File: src/rtl/gmii_frame_gen_pkg.sv
// Shared GMII/PCS constants, generator state encoding and the transmit bus payload.
package gmii_frame_gen_pkg;

  localparam logic [2:0] XMIT_CONFIGURATION = 3'b001;
  localparam logic [2:0] XMIT_IDLE          = 3'b010;
  localparam logic [2:0] XMIT_DATA          = 3'b100;

  localparam logic [7:0] GMII_PREAMBLE = 8'h55;
  localparam logic [7:0] GMII_SFD      = 8'hD5;

  typedef enum logic [2:0] {
    ST_IDLE,
    ST_WAIT_XMIT,
    ST_PREAMBLE,
    ST_SFD,
    ST_PAYLOAD,
    ST_IPG,
    ST_DONE
  } state_t;

  typedef struct packed {
    logic [7:0] txd;
    logic       en;
    logic       er;
  } gmii_tx_t;

  function automatic int unsigned max3(input int unsigned a, input int unsigned b,
                                       input int unsigned c);
    int unsigned m;
    m = (a > b) ? a : b;
    return (m > c) ? m : c;
  endfunction

endpackage

File: src/rtl/gmii_frame_gen.sv
// GMII transmit burst generator: N_FRAMES of preamble/SFD/counting payload/IPG, gated by PCS xmit.
module gmii_frame_gen
  import gmii_frame_gen_pkg::*;
#(
  parameter int unsigned N_FRAMES     = 4,
  parameter int unsigned PAYLOAD_LEN  = 46,
  parameter int unsigned IPG_LEN      = 12,
  parameter int unsigned PREAMBLE_LEN = 7,
  parameter logic [7:0]  SEED         = 8'h00,
  parameter bit          ERR_EN       = 1'b0,
  parameter int unsigned ERR_FRAME    = 1,
  parameter int unsigned ERR_BYTE     = 10
) (
  input  logic                              GTX_CLK,
  input  logic                              mr_main_reset,
  input  logic                              start,
  input  logic [2:0]                        xmit,
  output logic [7:0]                        TXD,
  output logic                              TX_EN,
  output logic                              TX_ER,
  output logic                              busy,
  output logic                              done,
  output logic [$clog2(N_FRAMES+1)-1:0]     frames_sent
);

  localparam int unsigned CNT_W = $clog2(max3(PREAMBLE_LEN, PAYLOAD_LEN, IPG_LEN) + 1);
  localparam int unsigned FS_W  = $clog2(N_FRAMES + 1);

  state_t           r_state, w_state_nxt;
  logic [CNT_W-1:0] r_cnt, w_cnt_nxt;
  logic [FS_W-1:0]  r_fs, w_fs_nxt;
  gmii_tx_t         r_tx, w_tx_nxt;
  logic             r_busy, w_busy_nxt;
  logic             r_done, w_done_nxt;

  logic w_last_pre, w_last_pay, w_last_ipg, w_last_frame, w_xmit_data;

  assign w_last_pre   = (32'(r_cnt) == PREAMBLE_LEN - 1);
  assign w_last_pay   = (32'(r_cnt) == PAYLOAD_LEN - 1);
  assign w_last_ipg   = (32'(r_cnt) == IPG_LEN - 1);
  assign w_last_frame = (32'(r_fs) + 32'd1 == N_FRAMES);
  assign w_xmit_data  = (xmit == XMIT_DATA);

  // Next state, then outputs decoded from the next state so they register in step with it.
  always_comb begin
    w_state_nxt = r_state;
    w_cnt_nxt   = '0;
    w_fs_nxt    = r_fs;
    w_tx_nxt    = '0;
    w_busy_nxt  = 1'b0;
    w_done_nxt  = 1'b0;

    case (r_state)
      ST_IDLE, ST_DONE: begin
        if (start) begin
          w_state_nxt = ST_WAIT_XMIT;
          w_fs_nxt    = '0;
        end
      end
      ST_WAIT_XMIT: begin
        if (w_xmit_data) w_state_nxt = ST_PREAMBLE;
      end
      ST_PREAMBLE: begin
        if (w_last_pre) w_state_nxt = ST_SFD;
        else            w_cnt_nxt   = r_cnt + CNT_W'(1);
      end
      ST_SFD: begin
        w_state_nxt = ST_PAYLOAD;
      end
      ST_PAYLOAD: begin
        if (w_last_pay) w_state_nxt = ST_IPG;
        else            w_cnt_nxt   = r_cnt + CNT_W'(1);
      end
      ST_IPG: begin
        // Last IPG cycle doubles as the xmit sample point, keeping back-to-back gaps at IPG_LEN.
        if (w_last_ipg) begin
          w_fs_nxt = r_fs + FS_W'(1);
          if (w_last_frame)     w_state_nxt = ST_DONE;
          else if (w_xmit_data) w_state_nxt = ST_PREAMBLE;
          else                  w_state_nxt = ST_WAIT_XMIT;
        end else begin
          w_cnt_nxt = r_cnt + CNT_W'(1);
        end
      end
      default: w_state_nxt = ST_IDLE;
    endcase

    case (w_state_nxt)
      ST_PREAMBLE: begin
        w_tx_nxt.txd = GMII_PREAMBLE;
        w_tx_nxt.en  = 1'b1;
      end
      ST_SFD: begin
        w_tx_nxt.txd = GMII_SFD;
        w_tx_nxt.en  = 1'b1;
      end
      ST_PAYLOAD: begin
        w_tx_nxt.txd = 8'(32'(SEED) + 32'(w_fs_nxt) + 32'(w_cnt_nxt));
        w_tx_nxt.en  = 1'b1;
        w_tx_nxt.er  = ERR_EN && (32'(w_fs_nxt) == ERR_FRAME) && (32'(w_cnt_nxt) == ERR_BYTE);
      end
      default: ;
    endcase

    w_busy_nxt = (w_state_nxt != ST_IDLE) && (w_state_nxt != ST_DONE);
    w_done_nxt = (w_state_nxt == ST_DONE);
  end

  always_ff @(posedge GTX_CLK) begin
    if (mr_main_reset) begin
      r_state <= ST_IDLE;
      r_cnt   <= '0;
      r_fs    <= '0;
      r_tx    <= '0;
      r_busy  <= 1'b0;
      r_done  <= 1'b0;
    end else begin
      r_state <= w_state_nxt;
      r_cnt   <= w_cnt_nxt;
      r_fs    <= w_fs_nxt;
      r_tx    <= w_tx_nxt;
      r_busy  <= w_busy_nxt;
      r_done  <= w_done_nxt;
    end
  end

  assign TXD         = r_tx.txd;
  assign TX_EN       = r_tx.en;
  assign TX_ER       = r_tx.er;
  assign busy        = r_busy;
  assign done        = r_done;
  assign frames_sent = r_fs;

endmodule

File: config.mk
export PLATFORM = ihp-sg13g2
export DESIGN_NAME = gmii_frame_gen
export DESIGN_NICKNAME = d
export VERILOG_FILES = /design/src/rtl/gmii_frame_gen_pkg.sv /design/src/rtl/gmii_frame_gen.sv
export SDC_FILE = /design/constraint.sdc
export NUM_CORES = 1
export LEC_CHECK = 0
export BUFFER_PORTS_ARGS = -buffer_cell sg13g2_buf_2
export CAP_MARGIN = 10
export CELL_PAD_IN_SITES_DETAIL_PLACEMENT = 0
export CELL_PAD_IN_SITES_GLOBAL_PLACEMENT = 1
export CORE_ASPECT_RATIO = 2
export CORE_MARGIN = 20
export CORE_UTILIZATION = 30
export DETAILED_ROUTE_END_ITERATION = 10
export GPL_ROUTABILITY_DRIVEN = 0
export PLACE_DENSITY = 0.58
export SLEW_MARGIN = 15
export SYNTH_ARGS = -nofsm -noshare
export SYNTH_HDL_FRONTEND = slang
export SYNTH_SLANG_ARGS = --single-unit
File: constraint.sdc
create_clock -name GTX_CLK -period 1.9 [get_ports GTX_CLK]
set_input_delay 0.285 -clock GTX_CLK [delete_from_list [all_inputs] [get_ports GTX_CLK]]
set_output_delay 0.285 -clock GTX_CLK [all_outputs]
set_load 0.01 [all_outputs]
==> results of run 1 <==
## cell usage after synthesis (4+ instances only)
library cell   n
a22oi_1        4
a21oi_1        8
dfrbpq_1      23
nor2_1        19
a21o_1         5
nand3_1        7
xnor2_1        4
nand2b_1       8
xor2_1         6
and3_1         4
and2_1         6
o21ai_1       16
nor2b_1        5
nor3_1         5
inv_1          6
nand2_1        5
## flip-flops by register name (all words and copies together), names as in the netlist
register and cells:
busy 1, r_state 3, TXD 8, r_cnt 6, frames_sent 3, done 1, TX_EN 1
## cell usage in the layout, fill, tap and decap left out, types with 5 or more instances in the layout
master    Yosys  final
nand3_1       7      7
inv_1         6      7
a21oi_1       8      8
buf_4         0      5
tiehi         1     23
nand2b_1      8      8
nand2_1       5      5
nor3_1        5      5
buf_1         3      9
dfrbpq_1     23     23
nor2_1       19     19
a21o_1        5      5
xor2_1        6      6
and2_1        6      6
nor2b_1       5      5
buf_2         0     20
o21ai_1      16     16
## worst paths after layout
check	start	end	slack, ns	cells past startpoint
worst max-delay path	r_state[2]	TXD[5]	0.19	8
worst min-delay path	mr_main_reset	r_state[1]	0.30	2
worst max register to register	r_state[2]	TXD[5]	0.19	8
worst min register to register	r_state[2]	TXD[7]	0.49	3
## cell families after synthesis
| family | Yosys count | synth area share (%) |
|---|---|---|
| other cells | 2 | 0.562 |
| mux | 3 | 2.18 |
| xor+xnor | 10 | 5.62 |
| flops | 23 | 43.6 |
| compound gates | 36 | 14.3 |
| buf+inv | 11 | 4.78 |
| simple gates | 78 | 29.0 |
## area by class of cell
cell class,count,area (µm²),share of cell area (%)
timing repair buffer,29,247,8.29
inverter,6,32.7,1.10
multi-input combinational,127,1320,44.3
tie,24,174,5.85
clock buffer,5,72.6,2.44
sequential,23,1130,37.9
clock inverter,1,5.44,0.183
## what timing repair did
item | CTS | global route
resized for setup | 0 | 0
hold endpoints to repair | 0 | 0
setup buffers | 0 | 2
hold buffers | 0 | 0
endpoints found under the setup margin | 0 | 2
## power by group through the flow
stage | combinational, mW | clock, mW | sequential (mW)
2_1_floorplan | 0.0427 | 0 | 0.682
3_3_place_gp | 0.0701 | 0 | 0.680
6_report | 0.0759 | 0.207 | 0.672
5_1_grt | 0.0839 | 0.240 | 0.671
4_1_cts | 0.0701 | 0.217 | 0.671
3_5_place_dp | 0.0697 | 0 | 0.680
## routing by layer
metal,GRT usage (%),up-vias
Metal1,-,668
Metal2,12.8,549
Metal3,5.35,45
Metal4,0.980,0
Metal5,0,-
## worst max-delay path, delay by kind of cell, from the launching register on
family        cells  cell delay [ns]
buf+inv           1             0.15
flops             1             0.24
mux               2             0.42
simple gates      5             0.77
==> flow_summary.ini, run 1 <==
[hold_path]
hold_path.class = in -> reg

[floorplanning]
floorplan.die.width_um = 106
fp-row-count = 33
chipHeight_um = 171
floorplan.tapcells = 0
die-area_mm2 = 0.0181
start_util_pct = 31.7
core_region_area_mm2 = 0.00814
pin_count = 21

[grt]
track_usage_pct = 4.50
grt_max_degree = 9
initial_antenna_violation_count = 0
global_route.overflow_total = 0
global_route_wire_length_before_repair_um = 8430
via_count_of_the_first_global_routing_pass = 1269

[routing]
drt-metal2-wl_um = 3150
dr_wl_metal3_um = 1850
top_signal_layer_used = Metal4
drcViolationCount = 0
metal4RoutedLength_um = 397
routed_wl_um = 5400
route.vias.total = 1262
drt-wirelength-per-cell_um = 25.1
viasPerCell = 5.87
drt_pre_antenna_iters = 4
final_antenna_net_count = 0
detailedRoute.firstIterationViolations = 88

[finish]
antenna-diode-count = 0
final_util_pct = 36.5
final_layout_size_suffix_gt1_share_pct = 13.0
nNetsFinal = 222
nFillCells = 559
area_growth_pct = 15.2
cell_area_after_layout_mm2 = 0.00298
instances_no_fill = 215

[timing]
setup_viol = 0
setup_repair_after_global_routing_missed_its_margin = no
totalNegativeSetupSlack_ns = 0
slew-limit-headroom_pct = 88.4
max_clock_freq_ghz = 0.586
final_hold_violations = 0
setup_slack_ns = 0.194
final-max-slew-violation-count = 0
fin_crit_ns = 1.71
worst_hold_slack_ns = 0.299
timing_worst_slew_pin_value_ns = 0.292
clock_skew_ns = 0.00643
final_min_period_over_clock_period_pct = 89.8
number_of_max_fanout_violations_in_the_final_report = 0

[placement]
setup_slack_at_placement_ns = 0.176
place_inst = 207
detailedPlacementHpwl_um = 4380
detailed_place.area_mm2 = 0.00288
port-buffer-count = 19

[cts]
cts_max_level = 2
cts_sinks = 23
ctsRootBufferMaster = buf_4
cts-buffers-inserted = 5
worstSkewPairLatency_ns = 0.19
cts_tree = done
clock_tree_buf_depth = 2
clk_pin_slew_worst_paths_ns = 0.05

[yosys]
yosys_register_bits = 23
synth_top_area_share_pct = 43.6
synth_cell_type_count = 33
synthesis.area_mm2 = 0.00258
post_synth_main_area_contributors = dfrbpq_1 44%, o21ai_1 5.6%, nor2_1 5.3%
post_synth_inst_count = 163
synthFlopType = dfrbpq_1
synth.yosys.warnings = 1
synth-seq-area-share_pct = 43.6
synth.avg_cell_area_um2 = 15.8
yosys.area.top_type = dfrbpq_1

[setup_path]
critical_path.most_common_cell = mux2_1
timing.critical_path.slowest_cell_delay_ns = 0.26
timing.critical_path.slowest_stage_cell = mux2_1
critPathKind = reg -> reg
cp-start-kind = flop
worst_ep_required_time_ns = 1.98
path_max_fanout = 6
crit_arrival_ns = 1.78
worstPathCellList = buf_1 -> nand3b_1 -> nor4_1 -> mux2_1 -> nor3_1 -> or4_1 -> nand3_1 -> mux2_1
end_kind = flop

[power_and_ir_drop]
power.ir.vdd_worst_uv = 1940
power_density_mw_per_mm2 = 321
power_switching_uw = 159
power.combinational.fraction_pct = 7.9
p_total_uw = 955
power_switching_share_pct = 16.7
internal_power_uw = 795
leakagePower_nw = 325
power.share.sequential_pct = 70.3
clockPowerShare_pct = 21.7

[flow_run]
max-cap-violations = 0

[status]
outcome = complete, no violations
Power figures use the tool's default switching activity.
==> inputs of run 2 (changes only) <==
--- a/config.mk
+++ b/config.mk
@@ -5,13 +5,14 @@
 export SDC_FILE = /design/constraint.sdc
 export NUM_CORES = 1
 export LEC_CHECK = 0
-export BUFFER_PORTS_ARGS = -buffer_cell sg13g2_buf_2
+export BUFFER_PORTS_ARGS = -buffer_cell sg13g2_buf_4
 export CAP_MARGIN = 10
 export CELL_PAD_IN_SITES_DETAIL_PLACEMENT = 0
 export CELL_PAD_IN_SITES_GLOBAL_PLACEMENT = 1
 export CORE_ASPECT_RATIO = 2
 export CORE_MARGIN = 20
 export CORE_UTILIZATION = 30
+export CTS_CLUSTER_DIAMETER = 50
 export DETAILED_ROUTE_END_ITERATION = 10
 export GPL_ROUTABILITY_DRIVEN = 0
 export PLACE_DENSITY = 0.58
==> constraint.sdc (replaced) <==
create_clock -name GTX_CLK -period 1.9 [get_ports GTX_CLK]
set_input_delay 0.19 -clock GTX_CLK [delete_from_list [all_inputs] [get_ports GTX_CLK]]
set_output_delay 0.19 -clock GTX_CLK [all_outputs]
set_load 0.01 [all_outputs]
==> run 2 against run 1 <==
  * Worst setup slack got worse by 0.0080 ns
  * Register-to-register slack about the same
  * Clock power increased by 5%
  * Fmax decreased by 0.47%
  * Sequential power about the same
  * Via count increased by 2.1%
  * Critical path type unchanged
==> flow_summary.ini, run 2 (synthesis gave the netlist of run 1 again) <==
[status]
outcome = complete, no violations

[finish]
largest_register_ffs = 8
instances_no_fill = 213
final_util_pct = 37.6
final_common_cell = buf_4
nNetsFinal = 220
mostFrequentLayoutCells = 24 x buf_4, 23 x dfrbpq_1, 23 x tiehi
antenna-diode-count = 0
area_growth_pct = 18.6
final_layout_size_suffix_gt1_share_pct = 12.7
cell_area_after_layout_mm2 = 0.00306

[hold_path]
hold_path.class = in -> reg

[floorplanning]
floorplan.tapcells = 0
die-area_mm2 = 0.0181
core_region_area_mm2 = 0.00814
pin_count = 21
floorplan.die.width_um = 106
chipHeight_um = 171
fp-row-count = 33
start_util_pct = 31.7

[power_and_ir_drop]
leakagePower_nw = 317
power_density_mw_per_mm2 = 315
power.ir.vdd_worst_uv = 3320
p_total_uw = 964

[setup_path]
crit_arrival_ns = 1.80
timing.critical_path.slowest_cell_delay_ns = 0.26
path_delay_family = simple AND/OR/NAND/NOR gates
cp-start-kind = flop
critPathKind = reg -> reg
timing.critical_path.slowest_stage_cell = mux2_1
worst_ep_required_time_ns = 1.98
critical_path.most_common_cell = mux2_1
worstPathCellList = buf_1 -> nand3b_1 -> nor4_1 -> mux2_1 -> nor3_1 -> or4_1 -> nand3_1 -> mux2_1
worst-path-buf-inv = 1
path_max_fanout = 6
end_kind = flop

[routing]
routed_wl_um = 5480
drt_pre_antenna_iters = 4
detailedRoute.firstIterationViolations = 114
final_antenna_net_count = 0
drcViolationCount = 0
drt-wirelength-per-cell_um = 25.7
route.vias.total = 1288
viasPerCell = 6.05

[timing]
final_hold_violations = 0
timing_worst_slew_pin_value_ns = 0.493
slew-limit-headroom_pct = 80.3
fin_crit_ns = 1.71
setup_repair_after_global_routing_missed_its_margin = no
final_min_period_over_clock_period_pct = 90.2
setup_viol = 0
clock_skew_ns = 0.00889
setup_slack_ns = 0.186
number_of_max_fanout_violations_in_the_final_report = 0
max_clock_freq_ghz = 0.583
totalNegativeSetupSlack_ns = 0
final-max-slew-violation-count = 0
worst_hold_slack_ns = 0.165

[cts]
cts-buffers-inserted = 5
cts_max_level = 2
clock_tree_buf_depth = 2
ctsRootBufferMaster = buf_4
cts_tree = done
post_cts_resized = 0
worstSkewPairLatency_ns = 0.20
cts_sinks = 23
cts_hold_buf = 0
setup_buffers_after_cts = 0
clk_pin_slew_worst_paths_ns = 0.05

[placement]
port-buffer-count = 19
place_inst = 207
detailed_place.area_mm2 = 0.00298
detailedPlacementHpwl_um = 4410
setup_slack_at_placement_ns = 0.198

[flow_run]
max-cap-violations = 0

[grt]
global_route_wire_length_before_repair_um = 8330
global_route.overflow_total = 0
grt_max_degree = 9
via_count_of_the_first_global_routing_pass = 1268
track_usage_pct = 4.46
initial_antenna_violation_count = 0
## run 2: layout make-up
type	count	area, µm²
Clock buffer	5	72.6
Clock inverter	1	5.44
Fill cell	574	5080
Multi-Input combinational cell	127	1320
Inverter	6	32.7
Tie cell	24	174
Timing Repair Buffer	27	334
Sequential cell	23	1130
## run 2: layer usage
metal | vias up | track usage, % | wire, µm
Metal5 | - | 0 | 0
Metal4 | 0 | 0.408 | 208
Metal2 | 587 | 12.9 | 3310
Metal1 | 669 | - | -
Metal3 | 32 | 5.54 | 1960
## run 2: final timing paths
path | depth (start not counted) | startpoint | slack (ns) | endpoint
max reg2reg | 8 | r_state[2] | 0.19 | TXD[5]
min reg2reg | 2 | frames_sent[1] | 0.49 | frames_sent[1]
max | 8 | r_state[2] | 0.19 | TXD[5]
min | 2 | mr_main_reset | 0.16 | r_state[1]
## run 2: where the power goes
group          switching [mW]  internal, mW
Sequential            0.00401         0.667
Clock                   0.118        0.0990
Combinational          0.0447        0.0310
Total                   0.167         0.797
==> inputs of run 3 (changes only) <==
--- a/config.mk
+++ b/config.mk
@@ -10,7 +10,7 @@
 export CELL_PAD_IN_SITES_DETAIL_PLACEMENT = 0
 export CELL_PAD_IN_SITES_GLOBAL_PLACEMENT = 1
 export CORE_ASPECT_RATIO = 2
-export CORE_MARGIN = 20
+export CORE_MARGIN = 24
 export CORE_UTILIZATION = 30
 export CTS_CLUSTER_DIAMETER = 50
 export DETAILED_ROUTE_END_ITERATION = 10
==> run 3 against run 2 <==
  * Combinational power grew 7.3%
  * Wire length grew 0.11%
  * Die area grew 13%
  * First-iteration DRC count grew 21%
  * Worst setup slack lost 0.026 ns
  * Global-route usage shrank 0.53 points
  * Cell count grew 0.94%
  * Fmax shrank 1.5%
  * Core utilization shrank 0.91 points
  * Hold slack lost 0.0041 ns
  * Largest cell class unchanged
  * Highest routed layer unchanged
==> flow_summary.ini, run 3 (synthesis gave the netlist of run 1 again) <==
[setup_path]
path_max_fanout = 6
worst-path-buf-inv = 1
worst_ep_required_time_ns = 1.98
worstPathCellList = buf_1 -> nand3b_1 -> nor4_1 -> mux2_1 -> nor3_1 -> or4_1 -> nand3_1 -> mux2_1
critical_path.most_common_cell = mux2_1
crit_arrival_ns = 1.82
reg2regPathDepth = 8
worst_r2r_endpoint = TXD[5]
timing.critical_path.slowest_cell_delay_ns = 0.26
critPathKind = reg -> reg
worst_r2r_startpoint = r_state[2]
setup.reg_to_reg.worst_slack_ns = 0.16
timing.critical_path.slowest_stage_cell = mux2_1
path_delay_family = simple AND/OR/NAND/NOR gates
end_kind = flop
cp-start-kind = flop

[routing]
route.vias.total = 1294
viasPerCell = 6.02
routed_wl_um = 5490
detailedRoute.firstIterationViolations = 138
drcViolationCount = 0
drt_pre_antenna_iters = 4
final_antenna_net_count = 0
drt-wirelength-per-cell_um = 25.5

[floorplanning]
chipHeight_um = 179
floorplan.die.width_um = 114
die-area_mm2 = 0.0204
start_util_pct = 30.8
fp-row-count = 34
pin_count = 21
floorplan.tapcells = 0
core_region_area_mm2 = 0.00839

[cts]
cts_tree = done
ctsRootBufferMaster = buf_4
cts_max_level = 2
cts_sinks = 23
clk_pin_slew_worst_paths_ns = 0.05
setup_buffers_after_cts = 0
clock_tree_buf_depth = 2
cts_hold_buf = 0
worstSkewPairLatency_ns = 0.20
post_cts_resized = 0
cts-buffers-inserted = 5

[finish]
final_common_cell = buf_4
final_layout_size_suffix_gt1_share_pct = 13.0
nNetsFinal = 222
nFillCells = 548
instances_no_fill = 215
area_growth_pct = 19.3
largest_register_ffs = 8
antenna-diode-count = 0
mostFrequentLayoutCells = 24 x buf_4, 23 x dfrbpq_1, 23 x tiehi

[status]
outcome = complete, no violations

[flow_run]
max-cap-violations = 0

[grt]
grt_max_degree = 9
global_route_wire_length_before_repair_um = 8390
via_count_of_the_first_global_routing_pass = 1232
global_route.overflow_total = 0
initial_antenna_violation_count = 0
track_usage_pct = 3.94

[power_and_ir_drop]
power.ir.vdd_worst_uv = 1820
power_density_mw_per_mm2 = 313
leakagePower_nw = 343
p_total_uw = 963

[placement]
port-buffer-count = 19
place_inst = 207
detailedPlacementHpwl_um = 4430
setup_slack_at_placement_ns = 0.196

[hold_path]
holdPathEnd = r_state[1]
hold_path.class = in -> reg
hold_path_depth = 2
min_from = mr_main_reset

[timing]
totalNegativeSetupSlack_ns = 0
setup_repair_after_global_routing_missed_its_margin = no
fin_crit_ns = 1.74
slew-limit-headroom_pct = 89.1
setup_slack_ns = 0.160
timing_worst_slew_pin_value_ns = 0.274
number_of_max_fanout_violations_in_the_final_report = 0
final_hold_violations = 0
clock_skew_ns = 0.0110
max_clock_freq_ghz = 0.575
final_min_period_over_clock_period_pct = 91.6
final-max-slew-violation-count = 0
setup_viol = 0
==> run 3: changes by cell type in the layout (fill, tap and decap cells not counted) <==
cell   delta
buf_1     +1
buf_2     +1
==> run 3: layout make-up <==
| class | count | area, µm² | area share (%) |
|---|---|---|---|
| Multi-Input combinational cell | 127 | 1320 | 42.8 |
| Sequential cell | 23 | 1130 | 36.6 |
| Timing Repair Buffer | 29 | 350 | 11.4 |
| Tie cell | 24 | 174 | 5.66 |
| Clock buffer | 5 | 72.6 | 2.36 |
| Inverter | 6 | 32.7 | 1.06 |
| Clock inverter | 1 | 5.44 | 0.177 |
==> run 3: worst max-delay path by stage <==
stage | from | to | depth (start not counted)
6_report | r_state[2] | TXD[5] | 8
5_1_grt | r_state[2] | TXD[5] | 8
4_1_cts | r_state[2] | TXD[5] | 8
3_5_place_dp | r_state[2] | TXD[5] | 8
3_3_place_gp | r_state[2] | TXD[5] | 8
2_1_floorplan | r_state[1] | TXD[5] | 8
==> run 3: power breakdown <==
group          switching, mW  internal [mW]
combinational         0.0467         0.0345
clock                  0.112         0.0988
sequential           0.00359          0.667
==> run 3: metrics by stage <==
step | utilization (%) | cell area, µm² | hold WS, ns
after floorplan | - | 2740 | 0.243
after global routing | 36.7 | 3080 | 0.150
after global placement | 35.6 | 2980 | 0.382
after detailed placement | 35.6 | 2980 | 0.373
after CTS | 36.5 | 3060 | 0.152
final | 36.7 | 3080 | 0.161
==> run 3: metal layers <==
metal / global-route usage [%] / up-vias / share of wire [%] / routed length (µm)
Metal5: 0 / - / 0 / 0
Metal1: - / 675 / - / -
Metal3: 4.74 / 36 / 35 / 1900
Metal4: 0 / 0 / 4.3 / 237
Metal2: 11.9 / 583 / 61 / 3350
